### config.mk
export PLATFORM = asap7
export DESIGN_NAME = useq_ctrl_flat
export DESIGN_NICKNAME = d
export VERILOG_FILES = /design/src/rtl/useq_ctrl_if.sv /design/src/rtl/useq_ctrl.sv /design/src/flat_wrapper.sv
export SDC_FILE = /design/constraint.sdc
export NUM_CORES = 1
export LEC_CHECK = 0
export ABC_CLOCK_PERIOD_IN_PS = 440
export BUFFER_PORTS_ARGS = -buffer_cell BUFx2_ASAP7_75t_R
export CAP_MARGIN = 25
export CORE_UTILIZATION = 30
export CORNER = WC
export DETAILED_ROUTE_END_ITERATION = 10
export SYNTH_ARGS = -nofsm -noshare
export SYNTH_HDL_FRONTEND = slang
export SYNTH_SLANG_ARGS = --single-unit
export TNS_END_PERCENT = 30
### constraint.sdc
# times in ps, capacitances in fF
create_clock -name clk -period 440 [get_ports clk]
set_input_delay 66 -clock clk [delete_from_list [all_inputs] [get_ports clk]]
set_output_delay 66 -clock clk [all_outputs]
set_load 2 [all_outputs]
### src/rtl/useq_ctrl_if.sv
// Sequencer control bundle: counter readback, micro-op fields and handshakes in;
// counter controls and status out.
interface useq_ctrl_if #(
  parameter int WIDTH = 8,
  parameter int DEPTH = 4
);
  localparam int SPW = $clog2(DEPTH + 1);

  logic [WIDTH-1:0] upc;
  logic [2:0]       op;
  logic [WIDTH-1:0] target;
  logic [WIDTH-1:0] dispatch_addr;
  logic             cond;
  logic             ready;
  logic             stall;
  logic             resume;
  logic             load;
  logic [WIDTH-1:0] preset;
  logic             ce;
  logic             halted;
  logic             fault;
  logic [1:0]       fault_code;
  logic [SPW-1:0]   depth_used;

  modport master (
    output upc, op, target, dispatch_addr, cond, ready, stall, resume,
    input  load, preset, ce, halted, fault, fault_code, depth_used
  );

  modport slave (
    input  upc, op, target, dispatch_addr, cond, ready, stall, resume,
    output load, preset, ce, halted, fault, fault_code, depth_used
  );
endinterface

### src/rtl/useq_ctrl.sv
// Microprogram sequencer control: decodes micro-ops into load/preset/ce for the
// microcode address counter, with a return stack, halt/resume and a ready timeout.
module useq_ctrl #(
  parameter int WIDTH   = 8,
  parameter int DEPTH   = 4,
  parameter int TIMEOUT = 16
) (
  input logic        clk,
  input logic        reset,
  useq_ctrl_if.slave bus
);
  localparam int SPW = $clog2(DEPTH + 1);
  localparam int IW  = (DEPTH > 1) ? $clog2(DEPTH) : 1;
  localparam int WW  = (TIMEOUT > 1) ? $clog2(TIMEOUT) : 1;

  localparam logic [SPW-1:0] DEPTH_V   = SPW'(DEPTH);
  localparam logic [WW-1:0]  WAIT_LAST = WW'(TIMEOUT - 1);

  typedef enum logic [1:0] {
    S_RUN    = 2'd0,
    S_HALTED = 2'd1,
    S_FAULT  = 2'd2
  } state_t;

  typedef enum logic [2:0] {
    OP_NEXT     = 3'd0,
    OP_JUMP     = 3'd1,
    OP_JCOND    = 3'd2,
    OP_CALL     = 3'd3,
    OP_RET      = 3'd4,
    OP_DISPATCH = 3'd5,
    OP_WAITRDY  = 3'd6,
    OP_HALT     = 3'd7
  } op_t;

  state_t           state, state_nx;
  logic [SPW-1:0]   sp, sp_nx;
  logic [WW-1:0]    wait_cnt, wait_nx;
  logic [1:0]       code, code_nx;
  logic             push, pop;
  logic             load_c, ce_c;
  logic [WIDTH-1:0] pre_c;
  logic [WIDTH-1:0] ret_addr;
  logic [WIDTH-1:0] pop_val;
  logic [WIDTH-1:0] stack [DEPTH];
  op_t              op;

  assign op       = op_t'(bus.op);
  assign ret_addr = bus.upc + WIDTH'(1);
  assign pop_val  = stack[IW'(sp - 1'b1)];

  always_ff @(posedge clk or posedge reset) begin
    if (reset) begin
      state    <= S_RUN;
      sp       <= '0;
      wait_cnt <= '0;
      code     <= '0;
    end else begin
      state    <= state_nx;
      sp       <= sp_nx;
      wait_cnt <= wait_nx;
      code     <= code_nx;
    end
  end

  // Stack contents need no reset: sp alone defines which entries are valid.
  always_ff @(posedge clk) begin
    if (push) stack[IW'(sp)] <= ret_addr;
  end

  always_comb begin
    state_nx = state;
    sp_nx    = sp;
    wait_nx  = wait_cnt;
    code_nx  = code;
    push     = 1'b0;
    pop      = 1'b0;
    load_c   = 1'b0;
    ce_c     = 1'b0;
    pre_c    = '0;
    case (state)
      S_RUN: begin
        if (!bus.stall) begin
          wait_nx = '0;
          case (op)
            OP_NEXT: ce_c = 1'b1;
            OP_JUMP: begin
              load_c = 1'b1;
              pre_c  = bus.target;
            end
            OP_JCOND: begin
              if (bus.cond) begin
                load_c = 1'b1;
                pre_c  = bus.target;
              end else begin
                ce_c = 1'b1;
              end
            end
            OP_CALL: begin
              if (sp < DEPTH_V) begin
                push   = 1'b1;
                sp_nx  = sp + 1'b1;
                load_c = 1'b1;
                pre_c  = bus.target;
              end else begin
                state_nx = S_FAULT;
                code_nx  = 2'd1;
              end
            end
            OP_RET: begin
              if (sp != '0) begin
                pop    = 1'b1;
                sp_nx  = sp - 1'b1;
                load_c = 1'b1;
                pre_c  = pop_val;
              end else begin
                state_nx = S_FAULT;
                code_nx  = 2'd2;
              end
            end
            OP_DISPATCH: begin
              load_c = 1'b1;
              pre_c  = bus.dispatch_addr;
            end
            OP_WAITRDY: begin
              if (bus.ready) begin
                ce_c = 1'b1;
              end else if (wait_cnt == WAIT_LAST) begin
                state_nx = S_FAULT;
                code_nx  = 2'd3;
              end else begin
                wait_nx = wait_cnt + 1'b1;
              end
            end
            OP_HALT: state_nx = S_HALTED;
            default: ;
          endcase
        end
      end
      S_HALTED: begin
        if (bus.resume && !bus.stall) begin
          ce_c     = 1'b1;
          state_nx = S_RUN;
        end
      end
      default: ;
    endcase
  end

  assign bus.load       = load_c & ~reset;
  assign bus.ce         = ce_c & ~reset;
  assign bus.preset     = (load_c && !reset) ? pre_c : '0;
  assign bus.halted     = (state == S_HALTED) && !reset;
  assign bus.fault      = (state == S_FAULT) && !reset;
  assign bus.fault_code = reset ? 2'd0 : code;
  assign bus.depth_used = reset ? '0 : sp;

  logic unused_pop;
  assign unused_pop = pop;
endmodule

### src/flat_wrapper.sv
// flat-port wrapper written by rule: the top's interface ports become plain ports
module useq_ctrl_flat 
#(
  parameter int WIDTH   = 8,
  parameter int DEPTH   = 4,
  parameter int TIMEOUT = 16
)
  (clk, reset, bus_upc, bus_op, bus_target, bus_dispatch_addr, bus_cond, bus_ready, bus_stall, bus_resume, bus_load, bus_preset, bus_ce, bus_halted, bus_fault, bus_fault_code, bus_depth_used);
  useq_ctrl_if #(.WIDTH(WIDTH), .DEPTH(DEPTH)) bus_i ();
  input logic clk;
  input logic reset;
  input wire logic [$bits(bus_i.upc)-1:0] bus_upc;
  input wire logic [$bits(bus_i.op)-1:0] bus_op;
  input wire logic [$bits(bus_i.target)-1:0] bus_target;
  input wire logic [$bits(bus_i.dispatch_addr)-1:0] bus_dispatch_addr;
  input wire logic [$bits(bus_i.cond)-1:0] bus_cond;
  input wire logic [$bits(bus_i.ready)-1:0] bus_ready;
  input wire logic [$bits(bus_i.stall)-1:0] bus_stall;
  input wire logic [$bits(bus_i.resume)-1:0] bus_resume;
  output wire logic [$bits(bus_i.load)-1:0] bus_load;
  output wire logic [$bits(bus_i.preset)-1:0] bus_preset;
  output wire logic [$bits(bus_i.ce)-1:0] bus_ce;
  output wire logic [$bits(bus_i.halted)-1:0] bus_halted;
  output wire logic [$bits(bus_i.fault)-1:0] bus_fault;
  output wire logic [$bits(bus_i.fault_code)-1:0] bus_fault_code;
  output wire logic [$bits(bus_i.depth_used)-1:0] bus_depth_used;
  assign bus_i.upc = bus_upc;
  assign bus_i.op = bus_op;
  assign bus_i.target = bus_target;
  assign bus_i.dispatch_addr = bus_dispatch_addr;
  assign bus_i.cond = bus_cond;
  assign bus_i.ready = bus_ready;
  assign bus_i.stall = bus_stall;
  assign bus_i.resume = bus_resume;
  assign bus_load = bus_i.load;
  assign bus_preset = bus_i.preset;
  assign bus_ce = bus_i.ce;
  assign bus_halted = bus_i.halted;
  assign bus_fault = bus_i.fault;
  assign bus_fault_code = bus_i.fault_code;
  assign bus_depth_used = bus_i.depth_used;
  useq_ctrl #(.WIDTH(WIDTH), .DEPTH(DEPTH), .TIMEOUT(TIMEOUT)) u_core (.clk(clk), .reset(reset), .bus(bus_i));
endmodule
==> results of run 1 <==
==> worst min-delay path, delay by kind of cell <==
family	cells	cell delay (ps)
buffers and inverters	3	88
==> metal layers <==
layer	GRT usage [%]	routed length, µm	up-vias
M7	0	0	-
M6	0	0	0
M5	1.88	28	0
M4	1.41	48	25
M3	10.1	345	107
M2	13.4	355	1510
M1	-	-	1136
==> logic make-up after synthesis <==
group	Yosys count	share of synthesized area (%)
AOI/OAI and AO/OA	86	25.1
xor gates and xnor gates	11	4.60
buffers and inverters	44	9.20
DFF	43	35.2
other	1	0.114
and+or+nand+nor	107	25.8
==> power breakdown <==
group          switching (mW)  total [mW]  internal, mW  leakage (nW)
sequential            0.00120      0.0876        0.0863           135
combinational          0.0109      0.0237        0.0123           476
clock                  0.0353      0.0556        0.0202          14.0
==> what timing repair did <==
item,in CTS,in global routing
setup buffers,0,1
hold endpoints to repair,2,0
hold buffers,1,0
endpoints found under the setup margin,16,23
gates resized for setup,13,5
==> how the worst max path moves through the flow <==
stage	start	end
finish	u_core.sp[1]$_DFFE_PP0P_	bus_preset[2]
global route	u_core.sp[1]$_DFFE_PP0P_	bus_preset[7]
CTS	u_core.sp[1]$_DFFE_PP0P_	bus_preset[0]
detailed placement	u_core.sp[1]$_DFFE_PP0P_	bus_preset[3]
global placement	u_core.sp[1]$_DFFE_PP0P_	bus_preset[3]
floorplan	u_core.sp[1]$_DFFE_PP0P_	bus_preset[3]
==> state kept, by name, indices dropped and copies added, names as in the netlist <==
name	cells
u_core.code	2
u_core.sp	3
u_core.stack	32
u_core.state	2
u_core.wait_cnt	4
==> area by class of cell <==
cell class | count | area share (%)
inverters | 22 | 2.42
multi-input cells | 204 | 46.3
clock inverters | 3 | 1.16
well taps | 82 | 5.15
flip-flops and latches | 43 | 29.1
repair buffers | 77 | 13.8
tie cells | 11 | 1.04
clock buffers | 5 | 1.10
==> synth_stat cells, types with 6 or more instances <==
| cell | number |
|---|---|
| AND3x1 | 6 |
| OR3x1 | 6 |
| XNOR2x2 | 6 |
| AO222x2 | 8 |
| INVx1 | 16 |
| BUFx2 | 8 |
| OR4x1 | 6 |
| OAI21x1 | 13 |
| AO21x1 | 13 |
| DFFASRHQNx1 | 11 |
| NAND2x1 | 48 |
| OR2x2 | 10 |
| AND2x2 | 10 |
| OA211x2 | 10 |
| OA21x2 | 38 |
| DFFHQNx1 | 32 |
| NOR2x1 | 6 |
| BUFx3 | 6 |
==> through the flow <==
| stage | total power, mW | TNS (ps) | area (µm²) |
|---|---|---|---|
| 3_3_place_gp | 0.114 | -117 | 44.7 |
| 4_1_cts | 0.168 | -866 | 46.2 |
| 2_1_floorplan | 0.107 | 0 | 38.9 |
| 6_report | 0.167 | -848 | 46.4 |
| 3_5_place_dp | 0.115 | -131 | 44.7 |
| 5_1_grt | 0.172 | -980 | 46.4 |
==> impl_metrics.yaml, run 1 <==
placed_design:
  place.gp.congestion: 0.520
  dp.cells: 437
  dpl.hpwl_um: 596
  io_buffer_count: 49
  post-place-ws_ps: -20.8
finish:
  seq_area_um2: 13.5
  final_nets: 397
  mostFrequentLayoutCells: "62 x BUFx2, 47 x NAND2x1, 38 x OA21x2"
  n_antenna_cell: 0
  fillers: 602
  post-route-util_pct: 37.3
  stdcell_count: 447
  layout-drive-gt1-share_pct: 51.2
  multi_input_area_um2: 21.5
  mostFrequentLayoutCell: "BUFx2"
  syn_to_final_growth_pct: 21.0
critical_path:
  critPathMostFrequentCell: "BUFx6f"
  cp.required_ps: 374
  r2r_end: "u_core.stack[2][6]$_DFFE_PP_"
  path_class: "flip-flop to output pin"
  reg2reg_slack_ps: 24
  cp_data_arrival_time_ps: 472
  slowest_delay_ps: 96
  r2r-start: "u_core.state[1]$_DFFE_PP0P_"
  end_kind: "output pin"
  path_cells: "BUFx3 > BUFx6f > NAND2x2 > OA211x2 > AO21x1 > AO222x2 > AND2x2 > BUFx6f"
  slowest_stage: "DFFASRHQNx1"
  crit_buf_inv: 3
  path_max_fanout: 5
  startpoint_type: "flip-flop"
  critical-path-top-delay-family: "compound AO/OA/AOI/OAI gates"
  r2r_cells: 6
  crit_cells: 8
floorplanning:
  die_h_um: 13.3
  start_util_pct: 30.9
  fp.coreArea_um2: 124
  die_area_um2: 177
  die_w_um: 13.3
  io-pin-count: 50
  placement_rows: 41
routing:
  drt-pass1-iter-count: 4
  avgViaCountPerCell: 6.21
  first_iter_violations: 88
  ant_nets: 0
  drcViolationCount: 0
  route.vias.total: 2778
  drt-total-wl_um: 778
  wl_per_cell_um: 1.74
global_route:
  grtUsageTotal_pct: 5.45
  grt_pass1_wl_mm: 1.27
  grt_pass1_vias: 2646
  grt_overflow: 0
  grt_max_degree: 18
synthesis:
  syn_area_per_cell_um2: 0.131
  async_reset_ff_share_pct: 25.6
  syn-cell-area_um2: 38.4
  ys_seq_area_share_pct: 35.2
  synth_cells: 292
  synth.area.top_cells: "DFFHQNx1 24%, NAND2x1 11%, DFFASRHQNx1 11%"
  synthFlopType: "DFFHQNx1"
  synth.distinct_cells: 34
  yosys.area.top_type: "DFFHQNx1"
  yosysTopAreaCellShare_pct: 24.3
  ys_warn_count: 1
  ys_ff_latch: 43
sta:
  setup_violations: 10
  timing.hold.ws_ps: 25.0
  setup_slack_ps: -98.3
  worst_pin_slew_ps: 86.3
  rsz0062_at_grt: "yes"
  slew_violations: 0
  hold_violations: 0
  slew_headroom_pct: 73.0
  skew_ps: 4.71
  finalCritPeriodShare_pct: 122
  max_clock_freq_mhz: 1860
  min_period_ps: 538
power_and_ir_drop:
  powerDensity_nw_per_um2: 3590
  p_leak_nw: 625
  ir_worst_vdd_uv: 1840
clock_network:
  clkLatencyLatePin_ps: 84
  root_buffer: "BUFx4"
  cts_max_path_buffers: 2
  htree_num_levels: 2
  cts-buffers-inserted: 5
  path_clk_slew_ps: 43
  clock_sinks: 43
  cts_tree: "done"
run_status:
  violations: "setup timing"
  run_status: "finished, violations left"
run:
  maxCapViolCount: 0
min_path:
  min_path_type: "input pin to asynchronous set/reset pin"
No activity file was read; power rests on OpenSTA's default activity.
==> inputs of run 2 (changes only) <==
CORE_UTILIZATION = 46   (was 30)
CTS_BUF_LIST = BUFx8_ASAP7_75t_R BUFx16f_ASAP7_75t_R   (was unset)
PLACE_DENSITY = 0.71   (was unset)
RECOVER_POWER = 25   (was unset)
==> run 2 against run 1 <==
The run still ends with setup timing unresolved. Non-clock buffer count down 2. Utilization up 20 points. Fmax rose by 3.6%. Final area is the same. Setup slack improved by 19 ps. Sequential power grew 0.9%. Clock power grew 56%. Hold slack lost 1.1 ps. Global-route usage up 1.8 points. Clock skew decreased by 1.1 ps. Register-to-register slack is essentially flat. Sequential share of layout area stayed put.
==> impl_metrics.yaml, run 2 (synthesized netlist as in run 1, its figures left out) <==
clock_network:
  cts-buffers-inserted: 5
  postCtsSetupBuffers: 0
  clkLatencyLatePin_ps: 69
  root_buffer: "BUFx8"
  path_clk_slew_ps: 25
  htree_num_levels: 2
  clock_sinks: 43
  cts_tree: "done"
  cts_max_path_buffers: 2
sta:
  max_clock_freq_mhz: 1920
  setup_slack_ps: -79.7
  worst_pin_slew_ps: 121
  hold_violations: 0
  slew_headroom_pct: 62.2
  slew_violations: 0
  skew_ps: 3.57
  min_period_ps: 520
  setup_violations: 10
  rsz0062_at_grt: "yes"
  fin_setup_tns_ps: -667
  finalCritPeriodShare_pct: 118
power_and_ir_drop:
  ir_worst_vdd_uv: 1470
  powerDensity_nw_per_um2: 4270
  p_leak_nw: 651
  totalPowerFinal_mw: 0.198
routing:
  first_iter_violations: 41
  drt-total-wl_um: 718
  drcViolationCount: 0
  drt-pass1-iter-count: 4
  avgViaCountPerCell: 6.40
  wl_m2_um: 318
  ant_nets: 0
  wl_m3_um: 314
  wl_per_cell_um: 1.67
  dr_wl_m4_um: 72
  route.vias.total: 2744
floorplanning:
  fp.coreArea_um2: 80.8
  die_h_um: 11.1
  io-pin-count: 50
  placement_rows: 33
  die_w_um: 11.1
  start_util_pct: 47.5
  die_area_um2: 124
global_route:
  grt_pass1_wl_mm: 1.18
  grtUsageTotal_pct: 7.26
  grt_max_degree: 17
  gr-max-usage-layer: "M2"
  use_m4_pct: 2.71
  grt_pass1_vias: 2542
  grt_overflow: 0
  use_m3_pct: 13.4
  m2_usage_pct: 17.8
critical_path:
  crit_buf_inv: 2
  slowest_stage: "DFFASRHQNx1"
  slowest_delay_ps: 110
  cp.required_ps: 374
  end_kind: "output pin"
  path_max_fanout: 13
  path_class: "flip-flop to output pin"
  startpoint_type: "flip-flop"
  critPathMostFrequentCell: "BUFx6f"
  crit_cells: 7
  r2r_cells: 7
  cp_data_arrival_time_ps: 454
  path_cells: "BUFx6f > NAND2x1 > OA211x2 > AO21x1 > AO222x2 > AND2x2 > BUFx6f"
  critical-path-top-delay-family: "compound AO/OA/AOI/OAI gates"
finish:
  layout-drive-gt1-share_pct: 49.9
  mostFrequentLayoutCell: "BUFx2"
  mostFrequentLayoutCells: "60 x BUFx2, 48 x NAND2x1, 38 x OA21x2"
  seq_area_um2: 13.5
  final_nets: 395
  n_antenna_cell: 0
  largest_reg_flops: 32
  fillers: 419
  reg_top3: "u_core.stack x32, u_core.wait_cnt x4, u_core.sp x3"
  multi_input_area_um2: 21.4
  final_area_um2: 46.4
  syn_to_final_growth_pct: 21.0
  regMostFlops: "u_core.stack"
  post-route-util_pct: 57.4
run_status:
  violations: "setup timing"
  run_status: "finished, violations left"
min_path:
  min_path_type: "input pin to asynchronous set/reset pin"
run:
  maxCapViolCount: 0
placed_design:
  placed_area_um2: 44.1
  io_buffer_count: 49
  dpl.hpwl_um: 564
  place.gp.congestion: 0.570
[run 2: cell types whose count changed in the layout (fill, tap and decap cells not counted), moves of 2 or more]
cell | previous run | this run
BUFx16f | 0 | 2
BUFx2 | 62 | 60
BUFx3 | 5 | 2
BUFx4 | 5 | 0
BUFx6f | 9 | 13
BUFx8 | 0 | 5
[run 2: what timing repair did]
item / CTS / global route
hold buffers: 0 / 0
gates resized for setup: 23 / 0
pin swaps: 2 / 0
endpoints found under the setup margin: 10 / 10
[run 2: per-layer routing]
layer / vias to the layer above / part of all wire (%)
M4: 15 / 10
M2: 1462 / 44
M3: 135 / 44
M7: - / 0
M1: 1132 / -
M6: 0 / 0
M5: 0 / 1.7
[run 2: final timing paths]
kind | slack (ps) | to | from
min reg2reg | 94 | u_core.code[1]$_DFFE_PP0P_ | u_core.code[1]$_DFFE_PP0P_
max | -80 | bus_preset[3] | u_core.sp[1]$_DFFE_PP0P_
min in group clk | 58 | u_core.state[0]$_DFFE_PP0P_ | bus_resume
max reg2reg | 24 | u_core.stack[1][6]$_DFFE_PP_ | u_core.sp[1]$_DFFE_PP0P_
min | 24 | u_core.state[0]$_DFFE_PP0P_ | reset
max in group asynchronous | 308 | u_core.wait_cnt[1]$_DFFE_PP0P_ | reset
[run 2: final cells by class]
class	count	area share [%]
clock buffers	7	3.27
clock inverters	1	0.126
inverters	22	2.36
multi-input cells	204	46.1
flip-flops and latches	43	29.1
well taps	66	4.15
tie cells	11	1.04
repair buffers	75	13.9
[run 2: report_power, final]
part           total (mW)  internal [mW]  switching (mW)
Combinational      0.0230         0.0119          0.0107
Clock              0.0868         0.0547          0.0321
Sequential         0.0884         0.0870         0.00123
Total               0.198          0.154          0.0440
[run 2: through the flow]
stage                     worst slack (ps)  instances  hold slack, ps
after floorplan                       1.27        302            88.5
after global placement               -8.78        421            91.5
after detailed placement             -13.6        421            91.5
after CTS                            -79.5        429            16.7
after global routing                 -91.6        429            23.3
final                                -79.7        429            23.9
==> inputs of run 3 (changes only) <==
CTS_BUF_LIST = BUFx2_ASAP7_75t_R   (was BUFx8_ASAP7_75t_R BUFx16f_ASAP7_75t_R)
CTS_CLUSTER_DIAMETER = 10   (was unset)
RECOVER_POWER = unset   (was 25)
==> run 3 against run 2 <==
The flow still finishes with violations (setup timing). Combinational power is essentially flat. Register-to-register slack got worse by 7 ps. Non-clock buffer count rose by 2. Via count increased by 0.36%. Total power decreased by 23%. Critical path depth stayed put. Clock skew rose by 6.4 ps. Clock power is 51% lower.
==> impl_metrics.yaml, run 3 (synthesized netlist as in run 1, its figures left out) <==
run_status:
  run_status: "finished, violations left"
  violations: "setup timing"
sta:
  max_clock_freq_mhz: 1830
  fin_setup_tns_ps: -921
  hold_violations: 0
  slew_headroom_pct: 62.0
  skew_ps: 9.99
  slew_violations: 0
  setup_slack_ps: -107
  finalCritPeriodShare_pct: 124
  setup_violations: 10
  min_period_ps: 547
  rsz0062_at_grt: "yes"
  worst_pin_slew_ps: 122
min_path:
  min_path_type: "input pin to asynchronous set/reset pin"
clock_network:
  clkLatencyLatePin_ps: 84
  path_clk_slew_ps: 65
  clock_sinks: 43
  root_buffer: "BUFx2"
  cts_max_path_buffers: 2
  cts-buffers-inserted: 5
  htree_num_levels: 2
  cts_tree: "done"
finish:
  final_nets: 397
  largest_reg_flops: 32
  multi_input_area_um2: 21.4
  mostFrequentLayoutCells: "66 x BUFx2, 48 x NAND2x1, 38 x OA21x2"
  mostFrequentLayoutCell: "BUFx2"
  syn_to_final_growth_pct: 19.0
  fillers: 422
  n_antenna_cell: 0
  seq_area_um2: 13.5
  regMostFlops: "u_core.stack"
  layout-drive-gt1-share_pct: 50.7
  reg_top3: "u_core.stack x32, u_core.wait_cnt x4, u_core.sp x3"
floorplanning:
  fp.coreArea_um2: 80.8
  start_util_pct: 47.5
  die_area_um2: 124
  die_h_um: 11.1
  placement_rows: 33
  die_w_um: 11.1
  io-pin-count: 50
power_and_ir_drop:
  powerDensity_nw_per_um2: 3350
  totalPowerFinal_mw: 0.153
  p_leak_nw: 633
  ir_worst_vdd_uv: 1250
critical_path:
  reg2reg_slack_ps: 16
  startpoint_type: "flip-flop"
  path_max_fanout: 13
  cp.required_ps: 374
  cp_data_arrival_time_ps: 481
  r2r_cells: 7
  end_kind: "output pin"
  path_class: "flip-flop to output pin"
routing:
  drt-total-wl_um: 719
  wl_m3_um: 318
  wl_per_cell_um: 1.67
  drcViolationCount: 0
  route.vias.total: 2754
  wl_m2_um: 319
  dr_wl_m4_um: 66
  ant_nets: 0
  drt-pass1-iter-count: 4
  first_iter_violations: 50
  avgViaCountPerCell: 6.39
placed_design:
  dpl.hpwl_um: 564
  place.gp.congestion: 0.570
  post-place-ws_ps: -13.6
  io_buffer_count: 49
global_route:
  grt_max_degree: 17
  grt_overflow: 0
  grtUsageTotal_pct: 7.27
  grt_pass1_vias: 2540
  grt_pass1_wl_mm: 1.18
run:
  maxCapViolCount: 0
[run 3: changes by cell type in the layout (fill, tap and decap cells not counted), sizes merged]
cell | before | now
INV | 23 | 25
[run 3: stage by stage]
step                      utilization [%]  cells  hold slack, ps  area [µm²]
after global placement               54.6    421            91.5        44.1
after global routing                 56.5    431            8.84        45.6
after CTS                            56.4    431            12.4        45.6
after floorplan                         -    302            88.5        38.9
after detailed placement             54.6    421            91.5        44.1
final                                56.5    431            15.6        45.6
[run 3: layer usage]
| metal | part of all wire [%] | GRT usage, % |
|---|---|---|
| M7 | 0 | 0 |
| M6 | 0 | 0 |
| M5 | 1.9 | 1.87 |
| M4 | 9.2 | 2.48 |
| M3 | 44 | 13.2 |
| M2 | 44 | 18.0 |
[run 3: area by class of cell]
type	count	share of cell area, %
multi-input cells	204	46.9
flip-flops and latches	43	29.6
repair buffers	77	14.5
well taps	66	4.22
inverters	22	2.46
tie cells	11	1.05
clock buffers	5	0.799
clock inverters	3	0.511
[run 3: worst paths after layout]
| path | from | end |
|---|---|---|
| hold reg to reg | u_core.code[1]$_DFFE_PP0P_ | u_core.code[1]$_DFFE_PP0P_ |
| min in group clk | bus_resume | u_core.state[0]$_DFFE_PP0P_ |
| setup / recovery | u_core.sp[1]$_DFFE_PP0P_ | bus_preset[3] |
| setup reg to reg | u_core.sp[1]$_DFFE_PP0P_ | u_core.stack[1][0]$_DFFE_PP_ |
| hold / removal | reset | u_core.state[0]$_DFFE_PP0P_ |
| max in group asynchronous | reset | u_core.wait_cnt[0]$_DFFE_PP0P_ |
[run 3: worst max-delay path, stage by stage (launching register included)]
cell         delay, ps
DFFASRHQNx1        122
BUFx6f              50
NAND2x1             16
OA211x2             53
AO21x1              35
AO222x2             61
AND2x2              33
BUFx6f              26
[run 3: what timing repair did]
item / in CTS / in global routing
gates resized for setup: 22 / 2
hold endpoints to repair: 2 / 0
setup buffers: 1 / 0
endpoints found under the setup margin: 10 / 10
pin swaps: 2 / 0
hold buffers: 1 / 0
[run 3: power breakdown]
part	internal (mW)	switching [mW]	total, mW
combinational	0.0120	0.0107	0.0232
sequential	0.0863	0.00123	0.0877
clock	0.0116	0.0305	0.0422
